==> config.mk <==
export PLATFORM = ihp-sg13g2
export DESIGN_NAME = wb_aperture_decoder
export DESIGN_NICKNAME = d
export VERILOG_FILES = /design/src/rtl/wb_decoder_pkg.sv /design/src/rtl/wb_default_timeout.sv /design/src/rtl/wb_aperture_decoder.sv
export SDC_FILE = /design/constraint.sdc
export NUM_CORES = 1
export LEC_CHECK = 0
export ABC_AREA = 1
export BUFFER_PORTS_ARGS = -buffer_cell sg13g2_buf_4
export CORE_MARGIN = 20
export CORE_UTILIZATION = 40
export DETAILED_ROUTE_END_ITERATION = 16
export PLACE_DENSITY_LB_ADDON = 0.15
export SYNTH_ARGS = -nofsm -noshare
export SYNTH_HDL_FRONTEND = slang
export SYNTH_HIERARCHICAL = 1
export SYNTH_SLANG_ARGS = --single-unit
==> constraint.sdc <==
create_clock -name WBs_CLK_i -period 1.1 [get_ports WBs_CLK_i]
set_input_delay 0.055 -clock WBs_CLK_i [delete_from_list [all_inputs] [get_ports WBs_CLK_i]]
set_output_delay 0.055 -clock WBs_CLK_i [all_outputs]
set_load 0.05 [all_outputs]
==> src/rtl/wb_decoder_pkg.sv <==
// Shared definitions for the Wishbone aperture decoder: timeout FSM encoding,
// default read data and error-counter width.
package wb_decoder_pkg;

    typedef enum logic [1:0] {
        ST_IDLE  = 2'd0,
        ST_COUNT = 2'd1,
        ST_TOUT  = 2'd2
    } tout_state_e;

    localparam int          ERR_CNT_W            = 8;
    localparam logic [31:0] DEFAULT_READ_VALUE_C = 32'hBAD_FAB_AC;

endpackage

==> src/rtl/wb_default_timeout.sv <==
// Default-slave timeout engine: terminates stalled or unmapped transfers with a
// one-cycle ACK and records the address and a saturating count of timeouts.
module wb_default_timeout
    import wb_decoder_pkg::*;
#(
    parameter int ADR_W   = 17,
    parameter int CNTR_W  = 3,
    parameter int TIMEOUT = 7
) (
    input  logic                 clk_i,
    input  logic                 rst_i,
    input  logic                 cyc_i,
    input  logic                 stb_i,
    input  logic                 slv_ack_i,
    input  logic [ADR_W-1:0]     adr_i,
    input  logic                 err_clr_i,
    output logic                 tout_ack_o,
    output logic                 err_pulse_o,
    output logic [ADR_W-1:0]     err_adr_o,
    output logic [ERR_CNT_W-1:0] err_cnt_o
);

    tout_state_e          state_q;
    logic [CNTR_W-1:0]    cnt_q;
    logic                 tout_ack_q;
    logic                 err_pulse_q;
    logic [ADR_W-1:0]     err_adr_q;
    logic [ERR_CNT_W-1:0] err_cnt_q;

    // The counter holds the index of the current cycle of the transfer, so
    // expiry at TIMEOUT-1 places the timeout ACK in cycle TIMEOUT.
    always_ff @(posedge clk_i or posedge rst_i) begin
        if (rst_i) begin
            state_q     <= ST_IDLE;
            cnt_q       <= '0;
            tout_ack_q  <= 1'b0;
            err_pulse_q <= 1'b0;
            err_adr_q   <= '0;
            err_cnt_q   <= '0;
        end else begin
            tout_ack_q  <= 1'b0;
            err_pulse_q <= 1'b0;
            if (err_clr_i) begin
                err_cnt_q <= '0;
                err_adr_q <= '0;
            end
            case (state_q)
                ST_IDLE: begin
                    if (cyc_i && stb_i && !slv_ack_i) begin
                        state_q <= ST_COUNT;
                        cnt_q   <= CNTR_W'(1);
                    end
                end
                ST_COUNT: begin
                    if (slv_ack_i || !(cyc_i && stb_i)) begin
                        state_q <= ST_IDLE;
                        cnt_q   <= '0;
                    end else if (cnt_q == CNTR_W'(TIMEOUT - 1)) begin
                        state_q     <= ST_TOUT;
                        cnt_q       <= '0;
                        tout_ack_q  <= 1'b1;
                        err_pulse_q <= 1'b1;
                        err_adr_q   <= adr_i;
                        // A clear landing with a new timeout counts that timeout.
                        if (err_clr_i)
                            err_cnt_q <= ERR_CNT_W'(1);
                        else if (err_cnt_q != '1)
                            err_cnt_q <= err_cnt_q + ERR_CNT_W'(1);
                    end else begin
                        cnt_q <= cnt_q + CNTR_W'(1);
                    end
                end
                ST_TOUT: begin
                    state_q <= ST_IDLE;
                end
                default: begin
                    state_q <= ST_IDLE;
                    cnt_q   <= '0;
                end
            endcase
        end
    end

    assign tout_ack_o  = tout_ack_q;
    assign err_pulse_o = err_pulse_q;
    assign err_adr_o   = err_adr_q;
    assign err_cnt_o   = err_cnt_q;

endmodule

==> src/rtl/wb_aperture_decoder.sv <==
// Wishbone address decoder: fixed-size apertures per slave, zero-latency ACK and
// data return, with a default-slave timeout for unmapped or stalled accesses.
module wb_aperture_decoder
    import wb_decoder_pkg::*;
#(
    parameter int                              NUM_SLAVES           = 4,
    parameter int                              APERWIDTH            = 17,
    parameter int                              APERSIZE             = 10,
    parameter logic [NUM_SLAVES*APERWIDTH-1:0] SLV_BASE_ADR         = {17'h03000, 17'h02000, 17'h01000, 17'h00000},
    parameter logic [NUM_SLAVES-1:0]           SLV_BYTE0_QUAL       = 4'b0010,
    parameter logic [NUM_SLAVES-1:0]           SLV_NARROW           = 4'b0010,
    parameter int                              DEFAULT_CNTR_WIDTH   = 3,
    parameter int                              DEFAULT_CNTR_TIMEOUT = 7,
    parameter logic [31:0]                     DEFAULT_READ_VALUE   = DEFAULT_READ_VALUE_C
) (
    input  logic                       WBs_CLK_i,
    input  logic                       WBs_RST_i,
    input  logic [APERWIDTH-1:0]       WBs_ADR_i,
    input  logic                       WBs_CYC_i,
    input  logic [3:0]                 WBs_BYTE_STB_i,
    input  logic                       WBs_WE_i,
    input  logic                       WBs_RD_i,
    input  logic                       WBs_STB_i,
    output logic [31:0]                WBs_DAT_o,
    output logic                       WBs_ACK_o,
    output logic [NUM_SLAVES-1:0]      Slv_CYC_o,
    input  logic [32*NUM_SLAVES-1:0]   Slv_DAT_i,
    input  logic [NUM_SLAVES-1:0]      Slv_ACK_i,
    input  logic                       Err_Clr_i,
    output logic                       Err_Pulse_o,
    output logic [APERWIDTH-1:0]       Err_Adr_o,
    output logic [ERR_CNT_W-1:0]       Err_Cnt_o
);

    localparam int SLOT_LSB = APERSIZE + 2;
    localparam int SLOT_W   = APERWIDTH - SLOT_LSB;

    logic [NUM_SLAVES-1:0] raw_hit;
    logic [NUM_SLAVES-1:0] hit;
    logic                  slv_ack;
    logic                  tout_ack;
    logic                  unused_byte_stb;

    assign unused_byte_stb = &{1'b0, WBs_BYTE_STB_i[3:1]};

    genvar gi;
    generate
        for (gi = 0; gi < NUM_SLAVES; gi++) begin : g_slot
            assign raw_hit[gi] = (WBs_ADR_i[APERWIDTH-1:SLOT_LSB] ==
                                  SLV_BASE_ADR[gi*APERWIDTH+SLOT_LSB +: SLOT_W]);
            // Byte-0 qualified slaves ignore writes that do not touch byte lane 0.
            if (SLV_BYTE0_QUAL[gi]) begin : g_qual
                assign Slv_CYC_o[gi] = hit[gi] & WBs_CYC_i &
                                       ((WBs_WE_i & WBs_BYTE_STB_i[0]) | WBs_RD_i);
            end else begin : g_plain
                assign Slv_CYC_o[gi] = hit[gi] & WBs_CYC_i;
            end
        end
    endgenerate

    // Overlapping apertures resolve to the lowest-index slave.
    always_comb begin
        logic taken;
        taken = 1'b0;
        hit   = '0;
        for (int i = 0; i < NUM_SLAVES; i++) begin
            hit[i] = raw_hit[i] & ~taken;
            taken  = taken | raw_hit[i];
        end
    end

    always_comb begin
        logic [31:0] word;
        WBs_DAT_o = DEFAULT_READ_VALUE;
        for (int i = 0; i < NUM_SLAVES; i++) begin
            word = Slv_DAT_i[i*32 +: 32];
            if (hit[i])
                WBs_DAT_o = SLV_NARROW[i] ? (word & 32'h0000_FFFF) : word;
        end
        if (tout_ack)
            WBs_DAT_o = DEFAULT_READ_VALUE;
    end

    assign slv_ack   = |(Slv_ACK_i & Slv_CYC_o);
    assign WBs_ACK_o = slv_ack | tout_ack;

    wb_default_timeout #(
        .ADR_W   (APERWIDTH),
        .CNTR_W  (DEFAULT_CNTR_WIDTH),
        .TIMEOUT (DEFAULT_CNTR_TIMEOUT)
    ) u_timeout (
        .clk_i       (WBs_CLK_i),
        .rst_i       (WBs_RST_i),
        .cyc_i       (WBs_CYC_i),
        .stb_i       (WBs_STB_i),
        .slv_ack_i   (slv_ack),
        .adr_i       (WBs_ADR_i),
        .err_clr_i   (Err_Clr_i),
        .tout_ack_o  (tout_ack),
        .err_pulse_o (Err_Pulse_o),
        .err_adr_o   (Err_Adr_o),
        .err_cnt_o   (Err_Cnt_o)
    );

endmodule

# --- Word level (Yosys, flattened, before mapping) ---
# Cells that the tools add are included.
# Widths: inputs -> output; s select.
totals:
  reg_bits: 31
  out_inout_bits: 63
op_classes:
  n_eq_ne: 9
  mux: 26
  addsub: 2
  bitwise: 18
  n_reduce_logical: 10
ops:
  columns: ["operator", "count"]
  rows:
  - ["$mux 32", 5]
  - ["$mux 17", 4]
  - ["$mux 8", 6]
  - ["$eq 5x2->1 const B", 2]
  - ["$and 1x1->1", 9]
  - ["$mux 3", 3]
  - ["$pmux 3 s3", 1]
  - ["$add 8x1->8 const B", 1]
  - ["$ne 8x8->1 const B", 1]
  - ["$mux 2", 3]
  - ["$eq 5x1->1 const B", 1]
  - ["$logic_not 5->1", 1]
  - ["$and 4x4->4", 1]
  - ["$not 1->1", 4]
  - ["$or 1x1->1", 4]
  - ["$pmux 2 s2", 1]
  - ["$reduce_and 2->1", 2]
  - ["$reduce_or 4->1", 1]
  - ["$add 3x1->3 const B", 1]
  - ["$eq 3x3->1 const B", 1]
  - ["$mux 1", 3]
  - ["$ne 3x1->1 const B", 1]
  - ["$eq 2x1->1 const B", 1]
  - ["$eq 2x2->1 const B", 1]
  - ["5 further kinds", 7]

# --- Longest topological paths before layout ---
depth:
  depth_word: 12
  depth_mapped: 15

# --- By module ---
# Netlist, hierarchy kept.
modules_own_cells:
  columns: ["module", "area_per_inst_um2", "seq_area_each_um2", "cells_each", "instances"]
  rows:
  - ["wb_default_timeout", 2663.5, 1518.7, 166, 1]
  - ["wb_aperture_decoder", 2304.1, 0.0, 254, 1]

# --- Worst setup path before layout ---
# OpenSTA, ideal clock, no wires.
synth_timing:
  path_type: "input to register"
  start: "in WBs_ADR_i[13]"
  end: "reg u_timeout.err_cnt_q[3] (netlist: u_timeout/err_cnt_o[3])"
  arrival_ns: 1.001
  cell_stages: 15
  setup_ns: 0.120
  slack_ns: -0.021
  path_buffers: 1
  required_ns: 0.980
  path_cell_list: "inv_1 nor2_2 nor2b_2 buf_4 nand3_1 nand2_1 nor2_1 inv_1 nor2_2 nand3_1 nor2b_2 nand2_1 nand2_1 nand2_1 nor2b_1"
synth_between:
  elab_chain_len: 11
synth_lines:
  columns: ["item", "line", "rtl"]
  rows:
  - ["from (decl)", "wb_aperture_decoder.sv:18", "input logic [APERWIDTH-1:0] WBs_ADR_i,"]
  - ["$eq 5x1->1 / $logic_not 5->1 (equally long branches)", "wb_aperture_decoder.sv:49", "assign raw_hit[gi] = (WBs_ADR_i[APERWIDTH-1:SLOT_LSB] =="]
  - ["$or 1x1->1 (2 in a row)", "wb_aperture_decoder.sv:68", "taken = taken | raw_hit[i];"]
  - ["$not 1->1", "wb_aperture_decoder.sv:67", "hit[i] = raw_hit[i] & ~taken;"]
  - ["$and 1x1->1", "wb_aperture_decoder.sv:67", null]
  - ["$and 1x1->1", "wb_aperture_decoder.sv:56", "assign Slv_CYC_o[gi] = hit[gi] & WBs_CYC_i;"]
  - ["$and 4x4->4 *", "wb_aperture_decoder.sv:84", "assign slv_ack = |(Slv_ACK_i & Slv_CYC_o);"]
  - ["$reduce_or 4->1 *", "wb_aperture_decoder.sv:84", null]
  - ["net slv_ack", "wb_aperture_decoder.sv:40", "logic slv_ack;"]
  - ["$logic_or 1x1->1 *", "wb_default_timeout.sv:55", "if (slv_ack_i || !(cyc_i && stb_i)) begin"]
  - ["$mux 8 *", "wb_default_timeout.sv:55", null]
  - ["$mux 8 *", "wb_default_timeout.sv:47", "case (state_q)"]
  - ["to (signal assigned)", "wb_default_timeout.sv:68", "err_cnt_q <= err_cnt_q + ERR_CNT_W'(1);"]
  - ["to (decl)", "wb_default_timeout.sv:28", "logic [ERR_CNT_W-1:0] err_cnt_q;"]
# The timed path passes the listed nets; every way through them passes the cells marked *.
# A chain may end at the register's enable or synchronous reset.

# --- Final worst setup path ---
layout_timing:
  start: "in WBs_ADR_i[15]"
  end: "out WBs_DAT_o[28]"
layout_between:
  elab_chain_len: 7
layout_lines:
  columns: ["item", "line", "rtl"]
  rows:
  - ["$eq 5x1->1 / $logic_not 5->1 (equally long branches)", "wb_aperture_decoder.sv:49", null]
  - ["$or 1x1->1 / $not 1->1 (equally long branches)", "wb_aperture_decoder.sv:68, wb_aperture_decoder.sv:67", null]
  - ["$not 1->1 (tied with other cells)", "wb_aperture_decoder.sv:67", null]
  - ["$and 1x1->1 (tied with other cells)", "wb_aperture_decoder.sv:67", null]
  - ["$mux 32 / $and 1x1->1 (equally long branches)", "wb_aperture_decoder.sv:77, wb_aperture_decoder.sv:67", null]
  - ["$mux 32 *", "wb_aperture_decoder.sv:77", "if (hit[i])"]
  - ["$mux 32 *", "wb_aperture_decoder.sv:80", "if (tout_ack)"]
  - ["to (decl)", "wb_aperture_decoder.sv:24", "output logic [31:0] WBs_DAT_o,"]
# Every way passes the cells marked *; elsewhere a longest branch is shown, timed or not.

==> flow_summary.yaml <==
critical_path:
  worstSetupEndpoint: "WBs_DAT_o[28]"
  r2r_cells: 8
  required_ns: 1.04
  crit_fanout: 8
  crit_start: "WBs_ADR_i[15]"
  path_class: "primary input to primary output"
  setup.worst_path.start_class: "primary input"
  reg2reg_slack_ns: 0.05
  arrival_ns: 1.00
  rr_startpoint: "u_timeout/cnt_q[1]"
  r2r_end: "u_timeout/err_cnt_o[5]"
  critPathCaptureType: "primary output"
detailed_routing:
  ant_nets: 0
  wl_metal4_um: 638
  via_per_inst: 5.24
  drt_pre_antenna_iters: 4
  vias: 3551
  wl_mm: 17.7
  route.layer.metal2.wl_mm: 9.04
  metal3WireLength_mm: 7.99
  wl_per_cell_um: 26.1
  routed.top_layer: "Metal4"
  drt_iter0_markers: 196
  drc: 0
floorplanning:
  die-area_um2: 22900
  core_area_um2: 11700
  chipHeight_um: 151
  io_pins: 223
  row_count: 28
  dieWidth_um: 151
  taps: 0
  initial_utilization_pct: 42.3
place:
  gp_congestion: 0.647
  portBuffers: 203
  dp_hpwl_mm: 14.9
  place_ws_ns: -0.125
finish:
  final_nets: 839
  antennaDiodeCount: 0
  drive_gt1_share_pct: 45.7
  area_growth_pct: 74.3
  nFillCells: 570
  multiInputGateArea_um2: 2830
  seqCellArea_um2: 1520
yosys:
  yosysMostFrequentCell: "nand2_1"
  synth_area_per_cell_um2: 11.8
  synth-simple-area-share_pct: 38.5
  ys_types: 22
  netlist_instances: 420
  synth_top_cell_by_area: "dfrbpq_1"
  netlist.area_leader.share_pct: 30.6
  yosysSeqAreaShare_pct: 30.6
  yosys_warnings: 4
  synthTopCellsByArea: "dfrbpq_1, nand2_2, o21ai_1, nand2_1, a21oi_1"
  synth_common_cells: "nand2_1, o21ai_1, inv_1, nand2_2, a21oi_1"
  ys_ff_latch: 31
  synthXorXnorAreaFrac_pct: 0.292
  synth_comb_area_leader: "simple AND/OR/NAND/NOR gates"
  netlist_area_um2: 4970
  syn_nets: 580
  synthFlopType: "dfrbpq_1"
  synthMuxAreaShare_pct: 0.365
  synth-compound-area-share_pct: 17.0
sta:
  fin_crit_sh_pct: 96.2
  hold_viol_final: 0
  worst_pin_slew_ns: 0.236
  setup_viol_count_final: 0
  clock_skew_ns: 0.00531
  max_freq_mhz: 945
  setup_ws_ns: 0.0414
  drv_slew: 0
  rsz0062_at_grt: "true"
  drv_fanout: 0
  period_needed_ns: 1.06
  slew_headroom_pct: 90.6
grt:
  antenna_found_initial: 0
  grt_max_degree: 9
  grt_pass1_wl_mm: 25.5
  grt_pass1_vias: 3447
  globalRouteOverflowTotal: 0
  grt_usage_pct: 9.96
cts:
  ctsLongestPathBuffers: 2
  htree_levels: 3
  cts_tree: "done"
  clk-insertion-delay-late_ns: 0.22
  clkTransAtPathRegs_ns: 0.04
  root_buffer: "buf_4"
  cts.sinks: 31
  numCtsBuffers: 9
power_and_ir_drop:
  p_per_area_nw_per_um2: 321
  p_leak_uw: 0.279
  finalPower_uw: 2780
  ir_worst_vdd_mv: 7.13
worst_hold_path:
  hold_path_depth: 3
  hold_class: "primary input to register"
status:
  outcome: "completed"
run:
  drv_cap: 0
[stage by stage]
stage / cells / hold WS [ns] / instance area, µm² / utilization, % / TNS, ns
2_1_floorplan: 420 / 0.108 / 4970 / - / -0.00340
4_1_cts: 672 / 0.000924 / 8330 / 71.0 / 0
3_3_place_gp: 660 / 0.201 / 8130 / 69.3 / -1.85
3_5_place_dp: 660 / 0.200 / 8130 / 69.3 / -3.54
6_report: 678 / 0.00507 / 8660 / 73.8 / 0
5_1_grt: 678 / 0.000680 / 8660 / 73.8 / -0.0878
[worst max-delay path: stages]
cell,delay (ns)
buf_4,0.06
nor2_2,0.10
nand2_2,0.11
nor2_2,0.10
buf_8,0.11
buf_8,0.09
nand2b_1,0.07
nand2_2,0.05
nand2_2,0.06
nand2_2,0.05
nand2_2,0.04
buf_4,0.11
[cell families (layout without fill, tap and decap cells)]
logic type / after synthesis / count (layout)
simple gates: 218 / 218
compound gates: 92 / 92
buf+inv: 77 / 335
flops: 31 / 31
xor+xnor: 1 / 1
mux: 1 / 1
[per-layer routing]
metal	vias to the layer above	track usage, %
Metal2	1562	24.8
Metal3	116	15.9
Metal4	0	0.158
Metal5	-	0
Metal1	1873	-
[registers in the layout (all words and copies together) (netlist names)]
signal	count
u_timeout/state_q	2
u_timeout/err_pulse_o	1
u_timeout/cnt_q	3
u_timeout/err_adr_o	17
u_timeout/err_cnt_o	8
[placed cells by master (no fill, tap or decap)]
cell type      Yosys  routed
nor2b_1            5       4
nand2b_1          27      27
buf_1              5      37
a21oi_1           32      31
inv_4              2       2
nor2_1            30      23
xnor2_1            1       1
nor2_2             9      16
buf_4              6     213
mux2_1             1       1
dfrbpq_1          31      30
nor3_1             3       3
buf_2              6       6
dfrbpq_2           0       1
nand2_1           66      64
dlygate4sd3_1      0       6
a22oi_1            6       6
inv_1             50      51
nand3_1           28      28
o21ai_1           54      54
a21oi_2            0       1
buf_16             0       1
nand2_2           46      48
and2_1             2       2
nor2b_2            2       3
buf_8              8      19
[area by class of cell]
type,instances,area share [%]
Clock inverter,1,0.0629
Inverter,52,3.40
Sequential cell,31,17.6
Timing Repair Buffer,273,44.8
Multi-Input combinational cell,312,32.7
Clock buffer,9,1.51
[report_power, final]
part           internal, µW  total (µW)  switching (µW)
Sequential             1540        1550            10.5
Combinational           394         669             275
Clock                   301         559             258
[worst min-delay path by stage]
stage	startpoint	endpoint
finish	WBs_ADR_i[1]	u_timeout/err_adr_o[1]
global route	WBs_ADR_i[8]	u_timeout/err_adr_o[8]
CTS	WBs_ADR_i[1]	u_timeout/err_adr_o[1]
detailed placement	Err_Clr_i	u_timeout/err_cnt_o[7]
global placement	Err_Clr_i	u_timeout/err_cnt_o[7]
floorplan	Err_Clr_i	u_timeout/err_cnt_o[7]
[repair_timing]
item / in CTS / in global routing
hold buffers: 2 / 4
hold endpoints to repair: 2 / 4
pin swaps: 0 / 5
resized for setup: 9 / 39
setup buffers: 0 / 2
endpoints found under the setup margin: 31 / 34
Power figures use the tool's default switching activity.
